[src/rtl/data_mem_arbiter_pkg.sv]
// Shared types and constants for the scalar/vector data-memory arbiter.
package dmem_arb_pkg;

   // Owner of the memory port: none since the last idle cycle, scalar, or vector.
   typedef enum logic [1:0] {
      IDLE = 2'd0,
      OWN0 = 2'd1,
      OWN1 = 2'd2
   } state_t;

   localparam int REQ_SCALAR = 0;
   localparam int REQ_VECTOR = 1;

endpackage

[src/rtl/data_mem_arbiter_rr_pick.sv]
// Two-way winner selection: a lone requester always wins, a locked owner
// keeps the port while its burst budget lasts, otherwise the priority pointer decides.
module rr_pick
   import dmem_arb_pkg::*;
(
   input  logic [1:0] req,
   input  logic       prio,
   input  state_t     owner,
   input  logic       lock_held,
   input  logic       burst_ok,
   output logic [1:0] gnt
);

   // One-hot (or zero) grant for this cycle
   always_comb begin
      gnt = 2'b00;
      case (req)
         2'b01: gnt[REQ_SCALAR] = 1'b1;
         2'b10: gnt[REQ_VECTOR] = 1'b1;
         2'b11: begin
            if (lock_held && burst_ok && (owner == OWN0)) begin
               gnt[REQ_SCALAR] = 1'b1;
            end else if (lock_held && burst_ok && (owner == OWN1)) begin
               gnt[REQ_VECTOR] = 1'b1;
            end else if (prio) begin
               gnt[REQ_VECTOR] = 1'b1;
            end else begin
               gnt[REQ_SCALAR] = 1'b1;
            end
         end
         default: gnt = 2'b00;
      endcase
   end

endmodule

[src/rtl/data_mem_arbiter.sv]
// Arbiter sharing one synchronous-read data-memory port between the scalar
// pipeline (requester 0) and the vector unit (requester 1).
//
//   state | meaning
//   IDLE  | no grant last cycle; lock has no effect
//   OWN0  | scalar pipeline was granted last cycle
//   OWN1  | vector unit was granted last cycle
module data_mem_arbiter
   import dmem_arb_pkg::*;
#(
   parameter int N         = 24,
   parameter int MAX_BURST = 4
) (
   input  logic         clk,
   input  logic         rst,
   input  logic [1:0]   req,
   input  logic [1:0]   we,
   input  logic [1:0]   lock,
   input  logic [N-1:0] addr0,
   input  logic [N-1:0] addr1,
   input  logic [N-1:0] wdata0,
   input  logic [N-1:0] wdata1,
   output logic [1:0]   gnt,
   output logic [1:0]   rvalid,
   output logic [N-1:0] rdata0,
   output logic [N-1:0] rdata1,
   output logic         mem_we,
   output logic [N-1:0] mem_addr,
   output logic [N-1:0] mem_wdata,
   input  logic [N-1:0] mem_rdata
);

   localparam int            CW        = $clog2(MAX_BURST + 1);
   localparam logic [CW-1:0] BURST_MAX = CW'(MAX_BURST);

   state_t        state_q, state_d;
   logic          prio_q, prio_d;
   logic [CW-1:0] burst_cnt_q, burst_cnt_d;
   logic          lock_held_q, lock_held_d;
   logic [1:0]    rd_pend_q, rd_pend_d;
   logic [1:0]    pick;
   logic          burst_ok;
   logic [CW-1:0] burst_inc;

   assign burst_ok  = (burst_cnt_q < BURST_MAX);
   assign burst_inc = burst_ok ? (burst_cnt_q + CW'(1)) : burst_cnt_q;

   rr_pick u_rr_pick (
      .req       (req),
      .prio      (prio_q),
      .owner     (state_q),
      .lock_held (lock_held_q),
      .burst_ok  (burst_ok),
      .gnt       (pick)
   );

   // Grant is forced off while reset is held so nothing reaches memory
   always_comb begin
      gnt = 2'b00;
      if (rst) begin
         gnt = pick;
      end
   end

   // Next owner, priority pointer, burst count, lock capture and read tracking
   always_comb begin
      state_d     = state_q;
      prio_d      = prio_q;
      burst_cnt_d = burst_cnt_q;
      lock_held_d = lock_held_q;
      rd_pend_d   = 2'b00;
      if (gnt[REQ_SCALAR]) begin
         state_d               = OWN0;
         prio_d                = 1'b1;
         lock_held_d           = lock[REQ_SCALAR];
         burst_cnt_d           = (state_q == OWN0) ? burst_inc : CW'(1);
         rd_pend_d[REQ_SCALAR] = ~we[REQ_SCALAR];
      end else if (gnt[REQ_VECTOR]) begin
         state_d               = OWN1;
         prio_d                = 1'b0;
         lock_held_d           = lock[REQ_VECTOR];
         burst_cnt_d           = (state_q == OWN1) ? burst_inc : CW'(1);
         rd_pend_d[REQ_VECTOR] = ~we[REQ_VECTOR];
      end else begin
         state_d = IDLE;
      end
   end

   // State registers
   always_ff @(posedge clk or negedge rst) begin
      if (!rst) begin
         state_q     <= IDLE;
         prio_q      <= 1'b0;
         burst_cnt_q <= '0;
         lock_held_q <= 1'b0;
         rd_pend_q   <= 2'b00;
      end else begin
         state_q     <= state_d;
         prio_q      <= prio_d;
         burst_cnt_q <= burst_cnt_d;
         lock_held_q <= lock_held_d;
         rd_pend_q   <= rd_pend_d;
      end
   end

   // Memory port mux: winner's access, or all zero when nobody is granted
   always_comb begin
      mem_we    = 1'b0;
      mem_addr  = '0;
      mem_wdata = '0;
      if (gnt[REQ_SCALAR]) begin
         mem_we    = we[REQ_SCALAR];
         mem_addr  = addr0;
         mem_wdata = wdata0;
      end else if (gnt[REQ_VECTOR]) begin
         mem_we    = we[REQ_VECTOR];
         mem_addr  = addr1;
         mem_wdata = wdata1;
      end
   end

   // Read return: memory data steered to whichever requester issued the load
   always_comb begin
      rvalid = rd_pend_q;
      rdata0 = rd_pend_q[REQ_SCALAR] ? mem_rdata : '0;
      rdata1 = rd_pend_q[REQ_VECTOR] ? mem_rdata : '0;
   end

endmodule

[config.mk]
export PLATFORM = ihp-sg13g2
export DESIGN_NAME = data_mem_arbiter
export DESIGN_NICKNAME = d
export VERILOG_FILES = /design/src/rtl/data_mem_arbiter_pkg.sv /design/src/rtl/data_mem_arbiter_rr_pick.sv /design/src/rtl/data_mem_arbiter.sv
export SDC_FILE = /design/constraint.sdc
export NUM_CORES = 1
export LEC_CHECK = 0
export ABC_CLOCK_PERIOD_IN_PS = 2530
export BUFFER_PORTS_ARGS = -buffer_cell sg13g2_buf_2
export CAP_MARGIN = 20
export CORE_AREA = 20 20 85 136
export DETAILED_ROUTE_END_ITERATION = 16
export DIE_AREA = 0 0 105 156
export PLACE_DENSITY = 0.88
export SETUP_SLACK_MARGIN = 0.05
export SYNTH_ARGS = -nofsm -noshare
export SYNTH_HDL_FRONTEND = slang
export SYNTH_SLANG_ARGS = --single-unit
export TNS_END_PERCENT = 10
[constraint.sdc]
create_clock -name clk -period 2.53 [get_ports clk]
set_input_delay 0.506 -clock clk [delete_from_list [all_inputs] [get_ports clk]]
set_output_delay 0.506 -clock clk [all_outputs]
set_load 0.02 [all_outputs]
[ihp-sg13g2_excerpts/config.mk]
# Excerpt of ihp-sg13g2/config.mk
# A value set with ?= is a default, which the design's own settings replace.
export DONT_USE_CELLS += \
sg13g2_lgcp_1 \
sg13g2_sighold \
sg13g2_slgcp_1 \
sg13g2_dfrbp_2
export CORE_MARGIN ?= 17.5
export PLACE_DENSITY ?= 0.65
export MIN_ROUTING_LAYER    ?= Metal2
export MAX_ROUTING_LAYER    ?= Metal5
[ihp-sg13g2_excerpts/tech.lef]
# Excerpt of ihp-sg13g2/lef/sg13g2_tech.lef
LAYER Metal2
  TYPE ROUTING ;
  DIRECTION VERTICAL ;
  PITCH 0.48 ;
  WIDTH 0.20 ;
END Metal2
LAYER Metal3
  TYPE ROUTING ;
  DIRECTION HORIZONTAL ;
  PITCH 0.42 ;
  WIDTH 0.20 ;
END Metal3
LAYER Metal4
  TYPE ROUTING ;
  DIRECTION VERTICAL ;
  PITCH 0.48 ;
  WIDTH 0.20 ;
END Metal4
LAYER Metal5
  TYPE ROUTING ;
  DIRECTION HORIZONTAL ;
  PITCH 0.42 ;
  WIDTH 0.20 ;
END Metal5
# Excerpt of ihp-sg13g2/lef/sg13g2_stdcell.lef
SITE CoreSite
  CLASS CORE ;
  SIZE 0.48 BY 3.78 ;
END CoreSite
[ihp-sg13g2_excerpts/setRC.tcl]
# Excerpt of ihp-sg13g2/setRC.tcl
# kohm/um and pF/um, for estimates until the routed wires are extracted.
set_layer_rc -layer Metal2 -resistance 2.53519E-03 -capacitance 1.69121E-04
set_layer_rc -layer Metal3 -resistance 1.54329E-03 -capacitance 1.82832E-04
set_layer_rc -layer Metal4 -resistance 6.31424E-04 -capacitance 1.66454E-04
set_layer_rc -layer Metal5 -resistance 6.84051E-04 -capacitance 8.57431E-05
set_wire_rc -signal -resistance 2.07259E-03 -capacitance 1.73072E-04
set_wire_rc -clock -resistance 2.48603E-03 -capacitance 1.44812E-04
[ihp-sg13g2_excerpts/cells.lib]
/* An excerpt, not the whole library; the values are those that the flow read. It holds, for a
   selection of cell families, the type with the most total area after synthesis (run 1). Some cells
   of the worst setup path after layout (run 1) are included. Delay tables are given for some arcs
   of that path, cut to the rows and columns near its slews and loads. Where several tables fit an
   arc's edges, the slowest sets its delay; tables that set no delay on this path are left out.
   Everything else is left out. */
/* ihp-sg13g2/lib/sg13g2_stdcell_typ_1p20V_25C.lib */
library (sg13g2_stdcell_typ_1p20V_25C) {
  delay_model : table_lookup;
  capacitive_load_unit (1,pf);
  leakage_power_unit : "1pW";
  time_unit : "1ns";
  voltage_unit : "1V";
  input_threshold_pct_fall : 50;
  input_threshold_pct_rise : 50;
  nom_temperature : 25;
  nom_voltage : 1.2;
  output_threshold_pct_fall : 50;
  output_threshold_pct_rise : 50;
  slew_lower_threshold_pct_fall : 20;
  slew_lower_threshold_pct_rise : 20;
  slew_upper_threshold_pct_fall : 80;
  slew_upper_threshold_pct_rise : 80;
  operating_conditions (sg13g2_stdcell_typ_1p20V_25C) {
    process : 1;
    temperature : 25;
    voltage : 1.2;
  }
  lu_table_template (TIMING_DELAY_7x7ds1) {
    variable_1 : input_net_transition;
    variable_2 : total_output_net_capacitance;
  }
  cell (sg13g2_and2_1) {
    area : 9.072;
    cell_leakage_power : 137.61;
    pin (X) {
      direction : "output";
      function : "(A*B)";
      max_capacitance : 0.3;
      timing () {
        related_pin : "B";
        timing_sense : positive_unate;
        timing_type : combinational;
        cell_fall (TIMING_DELAY_7x7ds1) {
          index_1 ("0.0186, 0.0966, 0.174");
          index_2 ("0.001, 0.0234");
          values ( \
            "0.0614448, 0.117965", \
            "0.0973659, 0.155017", \
            "0.120862, 0.179861" \
          );
        }
      }
    }
    pin (A) {
      direction : "input";
      capacitance : 0.00254256;
      rise_capacitance : 0.00254437;
      fall_capacitance : 0.00254074;
    }
    pin (B) {
      direction : "input";
      capacitance : 0.00253612;
      rise_capacitance : 0.0025895;
      fall_capacitance : 0.00248274;
    }
  }
  cell (sg13g2_buf_2) {
    area : 9.072;
    pin (X) {
      direction : "output";
      function : "A";
      max_capacitance : 0.6;
      timing () {
        related_pin : "A";
        timing_sense : positive_unate;
        timing_type : combinational;
        cell_fall (TIMING_DELAY_7x7ds1) {
          index_1 ("0.0186, 0.0966, 0.174");
          index_2 ("0.001, 0.0468");
          values ( \
            "0.0610477, 0.122568", \
            "0.0973287, 0.160149", \
            "0.121182, 0.185907" \
          );
        }
      }
    }
    pin (A) {
      direction : "input";
      capacitance : 0.00261926;
      rise_capacitance : 0.002663;
      fall_capacitance : 0.00257552;
    }
  }
  cell (sg13g2_dfrbpq_1) {
    area : 48.9888;
    cell_leakage_power : 510.516;
    pin (Q) {
      direction : "output";
      function : "IQ";
      max_capacitance : 0.3;
    }
    pin (CLK) {
      direction : "input";
      capacitance : 0.00276968;
      rise_capacitance : 0.00296935;
      fall_capacitance : 0.00253673;
    }
    pin (D) {
      direction : "input";
      capacitance : 0.00141962;
      rise_capacitance : 0.00140953;
      fall_capacitance : 0.00142972;
    }
    pin (RESET_B) {
      direction : "input";
      capacitance : 0.00508666;
      rise_capacitance : 0.00509659;
      fall_capacitance : 0.00507838;
    }
    ff (IQ,IQN) {
      clear : "RESET_B'";
      clocked_on : "CLK";
      next_state : "D";
    }
  }
  cell (sg13g2_nand2_1) {
    area : 7.2576;
    pin (Y) {
      direction : "output";
      function : "!(A*B)";
      max_capacitance : 0.3;
      timing () {
        related_pin : "B";
        timing_sense : negative_unate;
        timing_type : combinational;
        cell_fall (TIMING_DELAY_7x7ds1) {
          index_1 ("0.0966, 0.174");
          index_2 ("0.001, 0.0234");
          values ( \
            "0.0596944, 0.16506", \
            "0.0739712, 0.196359" \
          );
        }
      }
    }
    pin (A) {
      direction : "input";
      capacitance : 0.00288593;
      rise_capacitance : 0.00292764;
      fall_capacitance : 0.00284422;
    }
    pin (B) {
      direction : "input";
      capacitance : 0.00297812;
      rise_capacitance : 0.00309603;
      fall_capacitance : 0.0028602;
    }
  }
  cell (sg13g2_o21ai_1) {
    area : 9.072;
    cell_leakage_power : 126.64;
    pin (Y) {
      direction : "output";
      function : "!((A1+A2)*B1)";
      max_capacitance : 0.3;
      timing () {
        related_pin : "B1";
        timing_sense : negative_unate;
        timing_type : combinational;
        when : "(!A1 * A2)";
        cell_rise (TIMING_DELAY_7x7ds1) {
          index_1 ("0.0186, 0.0966, 0.174");
          index_2 ("0.001, 0.0234");
          values ( \
            "0.0262113, 0.103863", \
            "0.049992, 0.147256", \
            "0.0625123, 0.18345" \
          );
        }
      }
    }
    pin (A1) {
      direction : "input";
      capacitance : 0.00337155;
      rise_capacitance : 0.00346418;
      fall_capacitance : 0.00327892;
    }
    pin (A2) {
      direction : "input";
      capacitance : 0.0033406;
      rise_capacitance : 0.00352754;
      fall_capacitance : 0.00315366;
    }
    pin (B1) {
      direction : "input";
      capacitance : 0.00320963;
      rise_capacitance : 0.00329962;
      fall_capacitance : 0.00311964;
    }
  }
}
-- Yosys cells after proc, flatten, opt, wreduce, memory -nomap -nowiden
Cells that the tools add are included.
- equality and inequality tests: 5
- reductions and logical operators: 4
- add/subtract/negate cells: 1
- order comparisons: 1
- bitwise logic cells: 2
- mux-type cells: 31
- operators by type and width (operator ; count):
    $mux W24 ; 6
    $mux W1 ; 15
    $mux W3 ; 5
    $eq A2 B2 Y1 const B ; 3
    $mux W2 ; 3
    $eq A2 B1 Y1 const B ; 2
    $pmux W1 S2 ; 2
    $add A3 B1 Y3 const B ; 1
    $logic_and A1 B1 Y1 ; 3
    $lt A3 B3 Y1 const B ; 1
    $not A1 Y1 ; 2
    $reduce_bool A2 Y1 ; 1
- input port bits: 128
- word-level logic and storage cells: 49
- output and inout bits: 101
- bits in registers: 9

-- Depth between registers and ports, before layout
Gate-level depths: netlist (run 1).
- word-level depth: 9
- mapped depth: 8

-- By module
A second synthesis (run 1) with hierarchy kept.
- cells, all modules: 206
- area, all modules: 2275.2 um^2
- modules (own cells, without submodules) (module ; times used ; cells each ; area an instance (um^2) ; seq. area each (um^2)):
    data_mem_arbiter ; 1 ; 196 ; 2180.9 ; 440.9
    rr_pick ; 1 ; 10 ; 94.3 ; 0.0

-- Worst setup path after synthesis (run 1)
OpenSTA, ideal clock, no wires.
- kind: input to output
- start point: input port req[0]
- end point: output port mem_addr[16]
- stages on the path: 6
- setup slack: 0.888 ns
- data required time: 2.024 ns
- data arrival time: 1.136 ns
- cell sequence: and2_1 > a221oi_1 > buf_4 > buf_4 > nand2_1 > o21ai_1
- word-level cells in the longest chain between the ends: 5
- elaborated cells on any way between the ends: 8
- those cells by class: eq/ne (3); mux (5)
- RTL lines (what ; line ; source):
    start, declared ; data_mem_arbiter.sv:16 ; input logic [1:0] req,
    $eq A2 B2 Y1 ; data_mem_arbiter_rr_pick.sv:17 ; case (req)
    $pmux W1 S2 * ; data_mem_arbiter_rr_pick.sv:17 ;
    $mux W2 * ; data_mem_arbiter.sv:60 ; if (rst) begin
    net gnt[1] ; data_mem_arbiter.sv:23 ; output logic [1:0] gnt,
    $mux W24 * ; data_mem_arbiter.sv:115 ; end else if (gnt[REQ_VECTOR]) begin
    $mux W24 * ; data_mem_arbiter.sv:111 ; if (gnt[REQ_SCALAR]) begin
    end, declared ; data_mem_arbiter.sv:28 ; output logic [N-1:0] mem_addr,
The timed path passes the listed nets; every way through them passes the cells marked *.

-- Worst setup path after layout (run 1)
- start point: input port req[0]
- end point: output port mem_addr[23]
- word-level cells in the longest chain between the ends: 5
- elaborated cells on any way between the ends: 8
- those cells by class: eq/ne (3); mux (5)
- RTL lines (what ; line):
    $eq A2 B2 Y1 ; data_mem_arbiter_rr_pick.sv:17
    $pmux W1 S2 ; data_mem_arbiter_rr_pick.sv:17
    $mux W2 * ; data_mem_arbiter.sv:60
    $mux W24 ; data_mem_arbiter.sv:115
    $mux W24 * ; data_mem_arbiter.sv:111
Mark *: on every way between the ends. The rest lies on a longest branch, timed or not.

-- The excerpt's cells in the synthesized netlist (run 1)
- instances and area (cell type ; count ; total area (um^2)):
    o21ai_1 ; 56 ; 508.0
    and2_1 ; 49 ; 444.5
    dfrbpq_1 ; 9 ; 440.9
    nand2_1 ; 56 ; 406.4
    buf_2 ; 4 ; 36.3
    other types (15) ; 94 ; 769.2
    all cells ; 268 ; 2605.4

-- Cell delays on the worst setup path of the routed design (run 1)
Loads are pin plus wire capacitance. Wire resistance can move a delay away from a plain table lookup.
- kind: input to output
- input arrival: 0.5060 ns
- arcs (cell type ; pins ; transitions ; input wire delay (ns) ; input transition (ns) ; output load (pF) ; arc delay (ns)):
    buf_2 ; A -> X ; fall -> fall ; 0.0001 ; 0.0002 ; 0.0182 ; 0.0754
    and2_1 ; B -> X ; fall -> fall ; 0.0002 ; 0.0392 ; 0.0036 ; 0.0776
    a221oi_1 ; A2 -> Y ; fall -> rise ; 0.0000 ; 0.0230 ; 0.0140 ; 0.2362
    buf_2 ; A -> X ; rise -> rise ; 0.0002 ; 0.2333 ; 0.0206 ; 0.1628
    buf_1 ; A -> X ; rise -> rise ; 0.0004 ; 0.0582 ; 0.0077 ; 0.0863
    buf_1 ; A -> X ; rise -> rise ; 0.0000 ; 0.0412 ; 0.0350 ; 0.1574
    nand2_1 ; B -> Y ; rise -> fall ; 0.0004 ; 0.1482 ; 0.0050 ; 0.0903
    o21ai_1 ; B1 -> Y ; fall -> rise ; 0.0000 ; 0.0538 ; 0.0034 ; 0.0464
    buf_2 ; A -> X ; rise -> rise ; 0.0000 ; 0.0847 ; 0.0251 ; 0.1249
- data arrival time: 1.5652 ns
- data required time: 2.0240 ns
- setup slack: 0.4588 ns

==> summary by stage, run 1 <==
Outcome
The flow ran to the end, and the final reports show no timing, DRC or antenna violations.

Routing
The detail route stage leaves a number of antenna-violating nets equal to 0. In this run, the number of DRC markers left after iteration 0 of detailed routing was 115. The remaining routing DRC violations is 0. Before antenna repair, the detailed router went through 4 iterations. Dividing the detail-routed via count by the number of cells gives 4.671. The number of vias after detailed routing is 2382. The overall routed net length is 12500 um. After detailed routing, the average wire length per cell comes to 24.50 um.

Critical path
The worst-path cell with the longest stage delay is a221oi_1. Across all register-to-register paths, the minimum setup slack is 0.91 ns. Traced cell by cell, the critical path runs through buf_2 > and2_1 > a221oi_1 > buf_2 > buf_1 > buf_1 > nand2_1 > o21ai_1 > buf_2. The highest net fanout along the worst path is 8. The required time of the critical path is 2.02 ns. The element type at the critical path start is a primary input. The data arrival time of the critical path is 1.57 ns.

The largest single stage delay on the critical path is 0.24 ns. The most prevalent standard cell on the critical path is buf_2. The worst setup path is captured at an output port. The worst setup path is of the primary input to output port kind.

Logic synthesis
The biggest area contributor in the post-synthesis netlist is o21ai_1. Among all flip-flop cells after synthesis, the most frequent one is dfrbpq_1. The number of unique standard cell types used by synthesis is 20. The post-synthesis instance total is 268. The number of nets handed over by synthesis was 396. By area the synthesized netlist is led by o21ai_1 19%, and2_1 17%, dfrbpq_1 17%. After synthesis, the mean cell area works out to 9.722 sq um. The number of synthesized register bits is 9. After synthesis, flip-flops and latches occupy 16.92% of the total area. Summing every instance area after synthesis gives 2605 sq um. For this run, the number of Yosys warnings is 1. Sorting the synthesized cells by how often they occur yields 56 x nand2_1, 56 x o21ai_1, 54 x inv_1. The top cell type by area accounts for 19.50% of the synthesized area.

Cells and area
The multi-input gate area in the final layout is 1637 sq um. The final layout contains 639 nets. The share of post-route cells with drive strength above 1 is 45.69%.

Cells fill 65.98% of the core in the end. The layout has 402 filler cells. The post-route non-filler standard cell count is 510. The area added between synthesis and finish is 79.87%.

The repair_antennas step left the layout with diodes totalling 0. Registers take 440.9 sq um.

Clocking
CTS saw 9 sinks. The number of gates resized after CTS was 0. Clock-pin slew was measured on the worst setup and hold paths at 0.04 ns. After clock tree synthesis, the setup repair step added 0 buffers. In this run the number of H-tree levels came out at 1. The buffer cell driving the clock tree root is buf_4. TritonCTS built the clock tree.

Buffers inserted during clock tree synthesis total 3. The number of hold buffers added after cts is 0. The later pin in the worst-skew pair is clocked with a latency of 0.17 ns.

The worst-case clock buffer depth is 2.

Global route
After global routing the overflow that remains totals 0. The number of antenna violations at the first check in global routing is 0. In the global route stage, overall resource usage came out at 10.01%.

Entering global routing, the biggest net connects 9 pins. The number of global-route vias before repair came to 2243. The first-pass GRT wire length is 17170 um.

STA
The peak clock frequency supported by timing is 482.8 MHz. The number of max-slew violations in the final report is 0. The slew at the pin closest to its max-slew limit is 0.2333 ns.

After routing, the total negative slack on setup checks comes to 0 ns. In the finished design, the share of the clock period the worst path needs comes to 81.86%. The number of max-fanout violations in the final report is 0. Measured against its own limit, the worst slew margin works out to 90.70%. The final-report setup violation count is 0. The final worst clock skew is 0.004452 ns.

Subtracting the final worst setup slack from the clock period gives 2.071 ns. The hold violation total from the final report is 0. Setup repair after global routing left no endpoint under its margin.

Place
The routability congestion estimate is 0.6335. Input and output buffers added on the ports amount to 228. The cell count after placement is 506. Detailed placement ended at an HPWL of 11390 um.

Power and ir drop
In this run the power density over the cells is 141.3 nW/um^2. VDD sags by at most 0.001910 V. In this run the static leakage power is 185.3 nW.

Die
The floorplan step defined a core boundary enclosing 7103 sq um. From bottom edge to top edge, the die measures 156 um. The flow inserted 0 tap cells.

The initialized floorplan defines 29 standard-cell rows. The die width is 105 um. 229 I/O pins were placed. The effective utilization at floorplan is 36.68%. The die area is 16380 sq um.

Min path
The kind of path behind the tightest hold check is flop to flop.

Run
Max-cap violations in this run came to 0.
[path summary, 6_finish.rpt]
| kind | cells after the start | to | start |
|---|---|---|---|
| setup reg to reg | 9 | lock_held_q$_DFFE_PN0P_ | burst_cnt_q[2]$_DFFE_PN0P_ |
| setup / recovery | 9 | mem_addr[23] | req[0] |
| hold / removal | 2 | burst_cnt_q[1]$_DFFE_PN0P_ | burst_cnt_q[1]$_DFFE_PN0P_ |
| min in group asynchronous | 1 | burst_cnt_q[2]$_DFFE_PN0P_ | rst |
| hold reg to reg | 2 | burst_cnt_q[1]$_DFFE_PN0P_ | burst_cnt_q[1]$_DFFE_PN0P_ |
| max in group asynchronous | 2 | rvalid[1]$_DFF_PN0_ | rst |
[kinds of logic after synthesis]
kind of cell    count (synthesis)  share of synthesized area (%)
mux                             2                          1.393
compound gates                 65                          23.26
buf+inv                        71                          20.27
flops                           9                          16.92
simple gates                  121                          38.16
[critical path: cells and delay by family]
family / cells / cell delay (ns)
AO/OA/AOI/OAI: 2 / 0.29
buffers and inverters: 5 / 0.61
AND/OR/NAND/NOR: 2 / 0.17
[metal layers]
layer	routed length, um	GRT usage [%]	part of all wire [%]	vias up
Metal1	-	-	-	1305
Metal2	6207	24.63	50	1020
Metal3	5915	16.41	47	57
Metal4	373	0	3.0	0
Metal5	0	0	0	-
[where the power goes]
group | internal [mW] | total (mW) | switching [mW]
sequential | 0.217 | 0.231 | 0.0138
clock | 0.0446 | 0.0770 | 0.0323
combinational | 0.158 | 0.354 | 0.196
total | 0.420 | 0.662 | 0.242
[through the flow]
stage	hold slack [ns]	cell area [sq um]	setup WS (ns)	total power [mW]
2_1_floorplan	0.2840	2605	0.8883	0.4247
3_3_place_gp	0.3028	4630	0.5280	0.5777
3_5_place_dp	0.3053	4638	0.4639	0.5860
4_1_cts	0.3225	4687	0.4639	0.6652
5_1_grt	0.3574	4687	0.3574	0.7034
6_report	0.3258	4687	0.4588	0.6622
[state kept, by name, summed over array words and instances, names as in the netlist]
register     cells
prio_q           1
lock_held_q      1
state_q          2
rvalid           2
burst_cnt_q      3
[cell type report]
cell class                      instances  area share [%]
Sequential cell                         9           9.408
Clock buffer                            3          0.9292
Inverter                               54           6.272
Clock inverter                          1          0.1161
Timing Repair Buffer                  255           48.35
Multi-Input combinational cell        188           34.92
[cell usage in the layout (no fill, tap or decap)]
cell / synthesis / layout
a221oi_1: 1 / 1
inv_1: 54 / 55
a21o_1: 2 / 2
nand3_1: 2 / 2
nor2b_2: 1 / 1
nor2_1: 3 / 3
buf_2: 4 / 229
o21ai_1: 56 / 56
and2_1: 49 / 49
nor2b_1: 4 / 4
nand2b_1: 3 / 3
nand2_1: 56 / 56
buf_1: 5 / 26
nor3_1: 3 / 3
a22oi_1: 2 / 2
mux2_1: 2 / 2
buf_4: 3 / 3
a21oi_1: 4 / 4
dfrbpq_1: 9 / 9
No activity file was read; power rests on OpenSTA's default activity.
==> inputs of run 2 (changes only) <==
--- a/config.mk
+++ b/config.mk
@@ -5,13 +5,13 @@
 export SDC_FILE = /design/constraint.sdc
 export NUM_CORES = 1
 export LEC_CHECK = 0
-export ABC_CLOCK_PERIOD_IN_PS = 2530
+export ABC_CLOCK_PERIOD_IN_PS = 1700
 export BUFFER_PORTS_ARGS = -buffer_cell sg13g2_buf_2
 export CAP_MARGIN = 20
-export CORE_AREA = 20 20 85 136
+export CORE_AREA = 20 20 91 146
 export DETAILED_ROUTE_END_ITERATION = 16
-export DIE_AREA = 0 0 105 156
-export PLACE_DENSITY = 0.88
+export DIE_AREA = 0 0 111 166
+export PLACE_DENSITY = 0.79
 export SETUP_SLACK_MARGIN = 0.05
 export SYNTH_ARGS = -nofsm -noshare
 export SYNTH_HDL_FRONTEND = slang
==> constraint.sdc (replaced) <==
create_clock -name clk -period 1.7 [get_ports clk]
set_input_delay 0.34 -clock clk [delete_from_list [all_inputs] [get_ports clk]]
set_output_delay 0.34 -clock clk [all_outputs]
set_load 0.02 [all_outputs]
==> summary by stage, run 2 (same netlist as run 1, synthesis figures left out) <==
Outcome
The run finished with clean final reports.

Clocking
The clock latency on the worst-skew pair is 0.17 ns (about the same). The buffer cell driving the clock tree root is buf_4. The number of hold buffers added after cts is 0 (unchanged). The number of buffers inserted during clock tree synthesis is 3 (unchanged). TritonCTS built the clock tree.

The clock-pin slew on the worst setup and hold paths is 0.04 ns (about the same). The number of sinks driven by the clock tree is 9 (unchanged). The worst-case clock buffer depth is 2 (unchanged).

The number of H-tree levels is 1 (unchanged).

Cells and area
The design area was 4981 sq um (+6.3%). Counting flops per register, the top entry is burst_cnt_q. The most frequent standard cell in the layout excluding fill and tap cells is buf_2. The share of post-route cells with drive strength above 1 is 52.32% (+6.6 points).

The flip-flop count of the largest register after layout is 3 (unchanged). The total of fill cells in the finished design is 526 (+31%). Relative to the synthesized area, the layout overhead comes to 91.16%. The multi-input gate area in the final layout is 1700 sq um (+3.9%). The post-route non-filler standard cell count came to 518 (+1.6%).

The antenna diode count came to 0 (unchanged). The total number of nets in the final design is 647 (+1.3%). In the layout the commonest cells are 236 x buf_2, 56 x o21ai_1, 55 x inv_1.

The sequential cell area was 444.5 sq um (+0.82%).

STA
The setup TNS is 0 ns (unchanged). The clock period could shrink to 1.658 ns. The number of max-slew violations in the final report is 0 (unchanged).

Setup repair after global routing could not meet its margin everywhere. The final-layout worst hold slack is 0.2932 ns (-0.03264 ns). The number of max-fanout violations in the final report is 0 (unchanged).

Timing would allow up to 603.3 MHz. The slew at the pin closest to its max-slew limit is 0.2070 ns (-0.02633 ns). The hold violation total from the final report is 0 (unchanged). The part of the cycle the worst path needs is 97.50%. The final-report setup violation count came to 0 (unchanged).

The worst path setup slack after routing is 0.04246 ns (-0.4164 ns). The final worst clock skew came to 0.007586 ns (+0.003134 ns). The max-slew headroom at the worst pin is 91.75% (+1.1 points).

Routing
The overall routed net length is 12960 um (+3.7%). The number of optimization iterations in the first detailed-route pass is 4 (unchanged). The initial detailed-routing violation count is 129 (+12%). The remaining routing DRC violations was 0 (unchanged). The average via count per standard cell came to 4.882 (+4.5%). The post-detailed-route wirelength per cell is 25.01 um (+2.1%).

The residual antenna-violating net count after detailed routing is 0 (unchanged). The number of vias after detailed routing is 2529 (+6.2%).

Power and ir drop
The leakage power figure is 258.6 nW (+40%). The fraction of power consumed by sequential logic is 32.9% (-2.0 points). The switching part of the total is 36.17% (-0.35 points).

The total power density per cell area is 211.2 nW/um^2 (+49%). The internal power summed over all cells is 671.3 uW (+60%). The switching power of the nets is 380.5 uW (+57%). The power share of the clock group was 11.2% (-0.4 points). The worst IR drop on VDD is 0.003709 V (+94%). The combinational fraction of design power is 55.9% (+2.4 points).

Place
The post-place setup slack is 0.07020 ns (-0.3937 ns). The routability congestion estimate was 0.6485 (+2.4%). The cell count after placement is 507 (+0.20%).

The cell area reported after detailed placement is 4656 sq um (+0.39%). The number of port buffers is 228 (unchanged). The estimated wirelength of the detail-placed design is 11620 um (+2.0%).

Die
The core footprint was 8535 sq um (+20%). The die width is 111 um (+5.7%). The I/O pin count was 229 (unchanged). The overall die height is 166 um (+6.4%). The effective utilization at floorplan is 30.53% (-6.2 points).

The row count is 32 (+10%). The die area was 18430 sq um (+12%). The number of well-tap cells placed is 0 (unchanged).

Critical path
The highest net fanout along the worst path is 7 (-1). The register-to-register setup slack came to 0.46 ns (-0.45 ns). The number of buffer and inverter stages on the critical path is 3 (-2). The endpoint identified for the worst register-to-register timing path is lock_held_q$_DFFE_PN0P_. The worst reg-to-reg path cell count was 7 (-2). Traced cell by cell, the critical path runs through nand2b_1 > o21ai_1 > a221oi_1 > buf_4 > buf_2 > nand2_1 > o21ai_1 > buf_2.

In this design, the largest share of critical-path delay is due to buffers and inverters. The kind of critical path is flop to output port. STA classifies the critical path startpoint as a flop. The required time of the critical path is 1.36 ns (-0.66 ns). Among all stages on the critical path, the largest delay is contributed by a221oi_1. The launch instance of the worst register-to-register path is burst_cnt_q[2]$_DFFE_PN0P_.

The worst setup path is captured at an output port. The largest incremental delay on the critical path is 0.23 ns (about the same). The data arrival time of the critical path is 1.32 ns (-0.25 ns).

Min path
The hold path startpoint is we[1]. The worst hold path terminates at rvalid[1]$_DFF_PN0_. The cell depth of the worst hold path is 2 (unchanged). The kind of path behind the tightest hold check is primary input to flop.

Global route
The first-pass GRT wire length is 17550 um (+2.2%). The aggregate global routing overflow was 0 (unchanged). The largest net degree at the start of global routing is 9 (unchanged). The number of antenna violations at the first check in global routing is 0 (unchanged). The number of global-route vias before repair is 2233 (-0.45%). The total global routing track utilization is 8.919% (-1.1 points).

Run
The max-cap violation count was 0 (unchanged).
run 2: changes by cell type in the layout (fill, tap and decap cells not counted), sizes merged:
cell / change
buf: +8
run 2: area by class of cell:
cell class	instances	share of cell area, %
Sequential cell	9	8.925
Inverter	54	5.902
Clock inverter	1	0.1093
Clock buffer	3	0.8743
Timing Repair Buffer	263	50.05
Multi-Input combinational cell	188	34.13
run 2: worst max-delay path by stage:
stage,startpoint,end,slack [ns],cells past startpoint
global route,burst_cnt_q[2]$_DFFE_PN0P_,mem_wdata[13],-0.09,8
detailed placement,req[0],mem_wdata[3],0.07,8
floorplan,burst_cnt_q[2]$_DFFE_PN0P_,mem_addr[0],0.38,7
finish,burst_cnt_q[2]$_DFFE_PN0P_,mem_addr[2],0.04,8
global placement,req[0],mem_wdata[23],0.10,8
CTS,burst_cnt_q[2]$_DFFE_PN0P_,mem_wdata[22],0.04,8
run 2: power groups by stage:
stage / clock (mW) / sequential, mW / combinational (mW)
floorplan: 0 / 0.343 / 0.289
global placement: 0 / 0.347 / 0.518
detailed placement: 0 / 0.348 / 0.528
CTS: 0.118 / 0.345 / 0.538
global route: 0.128 / 0.348 / 0.634
finish: 0.118 / 0.346 / 0.588
run 2: stage by stage:
stage / utilization (%) / total power [mW]
2_1_floorplan: - / 0.6321
3_3_place_gp: 54.55 / 0.8648
3_5_place_dp: 54.55 / 0.8767
4_1_cts: 55.46 / 1.002
5_1_grt: 58.35 / 1.110
6_report: 58.35 / 1.052
run 2: what timing repair did:
item / in CTS / in global routing
resized for setup: 8 / 40
setup buffers: 1 / 6
pin swaps: 1 / 16
endpoints found under the setup margin: 42 / 45
run 2: routing by layer:
layer / global-route usage [%] / vias up / wire, um
Metal5: 0 / - / 0
Metal4: 0 / 0 / 440
Metal3: 13.91 / 95 / 5976
Metal2: 22.77 / 1113 / 6539
Metal1: - / 1321 / -
==> inputs of run 3 (changes only) <==
--- a/config.mk
+++ b/config.mk
@@ -5,13 +5,14 @@
 export SDC_FILE = /design/constraint.sdc
 export NUM_CORES = 1
 export LEC_CHECK = 0
+export ABC_AREA = 1
 export ABC_CLOCK_PERIOD_IN_PS = 1700
 export BUFFER_PORTS_ARGS = -buffer_cell sg13g2_buf_2
 export CAP_MARGIN = 20
-export CORE_AREA = 20 20 91 146
+export CORE_AREA = 20 20 93 149
 export DETAILED_ROUTE_END_ITERATION = 16
-export DIE_AREA = 0 0 111 166
-export PLACE_DENSITY = 0.79
+export DIE_AREA = 0 0 113 169
+export PLACE_DENSITY = 0.8
 export SETUP_SLACK_MARGIN = 0.05
 export SYNTH_ARGS = -nofsm -noshare
 export SYNTH_HDL_FRONTEND = slang
==> summary by stage, run 3 <==
Outcome
The flow ran to the end, and the final reports show no timing, DRC or antenna violations.

Place
The cell area reported after detailed placement is 4834 sq um (+3.8%). The routability congestion estimate is 0.6384 (-1.6%). The estimated wirelength of the detail-placed design was 11660 um (+0.35%).

The number of port buffers is 228 (unchanged).

Routing
The remaining routing DRC violations was 0 (unchanged). The amount of wire on Metal3 after detailed routing is 6237 um (+4.4%). The post-detailed-route wirelength per cell is 22.55 um (-9.8%). The Metal4 wire length is 342 um (-22%). The overall routed net length came to 12760 um (-1.5%).

The number of optimization iterations in the first detailed-route pass is 4 (unchanged). The average via count per standard cell is 4.443 (-9.0%). The post-route Metal2 wirelength came to 6184 um (-5.4%). The initial detailed-routing violation count is 128 (-0.78%). The residual antenna-violating net count after detailed routing is 0 (unchanged). The number of vias after detailed routing is 2515 (-0.55%).

Die
The number of well-tap cells placed was 0 (unchanged). The die width is 113 um (+1.8%). The I/O pin count is 229 (unchanged). The core footprint is 9041 sq um (+5.9%). The row count is 33 (+3.1%).

The effective utilization at floorplan was 32.57% (+2.0 points). The overall die height is 169 um (+1.8%). The die area is 19100 sq um (+3.6%).

STA
The number of max-slew violations in the final report is 0 (unchanged). Setup repair after global routing could not meet its margin everywhere. The slew at the pin closest to its max-slew limit was 0.3499 ns (+0.1429 ns). The final-report setup violation count came to 0 (unchanged). The final worst clock skew was 0.003977 ns (-0.003609 ns). The max-slew headroom at the worst pin was 86.05% (-5.7 points).

The setup TNS was 0 ns (unchanged). The time the final worst path needs with I/O delays and setup came to 1.602 ns (-0.05598 ns). The part of the cycle the worst path needs was 94.21% (-3.3 points). The peak clock frequency supported by timing came to 624.4 MHz (+3.5%). The number of max-fanout violations in the final report was 0 (unchanged).

The hold violation total from the final report is 0 (unchanged).

Global route
The number of antenna violations at the first check in global routing is 0 (unchanged). The total global routing track utilization is 8.750% (-0.17 points). The aggregate global routing overflow is 0 (unchanged). The number of global-route vias before repair is 2451 (+9.8%). The largest net degree at the start of global routing is 9 (unchanged). The first-pass GRT wire length is 17880 um (+1.8%).

Power and ir drop
The leakage power figure came to 287.5 nW (+11%). The total power density per cell area was 185.7 nW/um^2 (-12%). The worst IR drop on VDD came to 0.002064 V (-44%).

Clocking
The clock-pin slew on the worst setup and hold paths is 0.04 ns (about the same). The clock latency on the worst-skew pair is 0.17 ns (about the same). The buffer cell driving the clock tree root is buf_4. The CTS tree is built.

The number of H-tree levels was 1 (unchanged). The worst-case clock buffer depth was 2 (unchanged). The number of buffers inserted during clock tree synthesis is 3 (unchanged). The number of sinks driven by the clock tree was 9 (unchanged). The number of hold buffers added after cts is 0 (unchanged).

Logic synthesis
The area fraction in compound gates after synthesis came to 17.31% (-5.9 points). The post-synth net total is 448 (+13%). The post-synthesis average cell area came to 9.202 sq um (-5.3%). The total of warnings raised by yosys is 1 (unchanged).

After synthesis, the largest family of logic cells by area is buffers and inverters. The predominant post-synthesis flop cell is dfrbpq_1. The commonest cells after synthesis are 110 x nand2_1, 105 x inv_1, 55 x o21ai_1. The sequential area share after synthesis is 14.97% (-2.0 points). The number of synthesized register bits is 9 (unchanged). The share of the synthesized area in the top cell type is 27.11% (+7.6 points). The multiplexer share of the synthesized area is 0% (-1.4 points). The most repeated cell in the gate-level netlist after synthesis is nand2_1. The post-synthesis share of cell area spent on xor and xnor gates is 0.4929% (+0.49 points). The basic-gate share of the synthesized area counting and, or, nand and nor cells is 32.90% (-5.3 points). The post-synthesis instance total is 320 (+19%). The number of unique standard cell types used by synthesis is 18 (-10%). The post-synthesis cell type with the largest combined area is nand2_1.

Yosys attributes the largest share of cell area to nand2_1 27%, inv_1 19%, o21ai_1 17%. The total standard cell area after synthesis is 2945 sq um (+13%).

Critical path
STA classifies the critical path endpoint as an output port. The kind of critical path is flop to output port. The data arrival time of the critical path was 1.26 ns (-0.06 ns). STA classifies the critical path startpoint as a flop. In this run the critical register-to-register path is launched from state_q[1]$_DFF_PN0_.

The most critical setup path has its endpoint at mem_wdata[18]. The launching instance or port of the critical path is state_q[1]$_DFF_PN0_. The worst flop-to-flop path endpoint is burst_cnt_q[1]$_DFFE_PN0P_. The worst reg-to-reg path cell count was 11 (+4). The register-to-register setup slack is 0.67 ns (+0.21 ns).

The required time of the critical path is 1.36 ns (about the same). The highest net fanout along the worst path is 7 (unchanged).

Min path
The kind of path behind the tightest hold check is primary input to flop.

Cells and area
The total of fill cells in the finished design was 558 (+6.1%). The antenna diode count is 0 (unchanged). The total number of nets in the final design was 695 (+7.4%).

The design area is 5000 sq um (+0.40%). The area growth from synthesis to layout is 69.81%. The share of post-route cells with drive strength above 1 came to 45.23% (-7.1 points). More flip-flops sit in one register than any other, and that register is burst_cnt_q. In the layout the commonest cells are 230 x buf_2, 109 x nand2_1, 106 x inv_1.

The flip-flop count of the largest register after layout was 3 (unchanged). The library cell used most frequently in the layout, excluding fill and tap cells, is buf_2.

Run
The max-cap violation count came to 0 (unchanged).
-- run 3: cell count changes in the layout (fill, tap and decap cells not counted), moves of 3 or more --
cell / change
buf_1: +7
buf_2: -6
nand2_2: -11
nor3_1: -3
and2_1: -49
inv_1: +51
a21oi_1: -4
nor2b_1: -3
nor2_2: +4
inv_4: +3
buf_4: -3
nand2_1: +70
-- run 3: worst min-delay path by stage --
stage	endpoint	slack, ns	startpoint	depth (start not counted)
6_report	rvalid[0]$_DFF_PN0_	0.30	we[0]	2
4_1_cts	rvalid[0]$_DFF_PN0_	0.29	we[0]	2
3_5_place_dp	prio_q$_DFFE_PN0P_	0.32	prio_q$_DFFE_PN0P_	2
5_1_grt	rvalid[0]$_DFF_PN0_	0.30	we[0]	2
3_3_place_gp	burst_cnt_q[1]$_DFFE_PN0P_	0.31	burst_cnt_q[1]$_DFFE_PN0P_	2
2_1_floorplan	burst_cnt_q[0]$_DFFE_PN0P_	0.29	burst_cnt_q[0]$_DFFE_PN0P_	2
-- run 3: cell type report --
class                      count  area, sq um  area share (%)
clock buffer                   3        43.55          0.8708
clock inverter                 1        5.443          0.1089
inverter                     108        604.2           12.08
multi-input combinational    185         1501           30.01
sequential                     9        446.3           8.926
timing repair buffer         260         2400           48.00
-- run 3: logic make-up (layout without fill, tap and decap cells) --
kind of cell,count (synthesis),count (layout)
simple gates,128,128
flops,9,9
xor+xnor,1,1
compound gates,56,56
buf+inv,126,372
-- run 3: through the flow --
| stage | setup WS, ns | cells | util (%) | hold slack, ns | power, mW |
|---|---|---|---|---|---|
| floorplan | 0.3543 | 320 | - | 0.2917 | 0.5981 |
| global placement | 0.1463 | 559 | 53.46 | 0.3076 | 0.7815 |
| detailed placement | 0.09612 | 559 | 53.46 | 0.3159 | 0.7938 |
| CTS | 0.02920 | 564 | 54.14 | 0.2946 | 0.9114 |
| global route | 0.007754 | 566 | 55.31 | 0.2989 | 0.9844 |
| finish | 0.09844 | 566 | 55.31 | 0.2969 | 0.9285 |
-- run 3: critical path: stages, from the launching register on --
cell      delay, ns
dfrbpq_2       0.19
inv_4          0.03
nor2_2         0.08
nand2_2        0.07
nand2_2        0.04
nand2_2        0.07
o21ai_1        0.07
nand2_2        0.12
buf_8          0.12
buf_8          0.08
o21ai_1        0.10
buf_2          0.13
-- run 3: where the power goes --
part / internal [mW] / switching [mW]
sequential: 0.314 / 0.0122
clock: 0.0664 / 0.0474
combinational: 0.222 / 0.266
-- run 3: repair_timing --
item	in CTS	in global routing
setup buffers	1	2
endpoints found under the setup margin	25	37
gates resized for setup	3	19
gates cloned	0	0
pin swaps	0	7
-- run 3: metal layers --
metal   vias up  part of all wire, %  GRT usage, %
Metal4        0                  2.7       0.02499
Metal3       55                   49         14.63
Metal5        -                    0             0
Metal2     1058                   48         21.01
Metal1     1402                    -             -
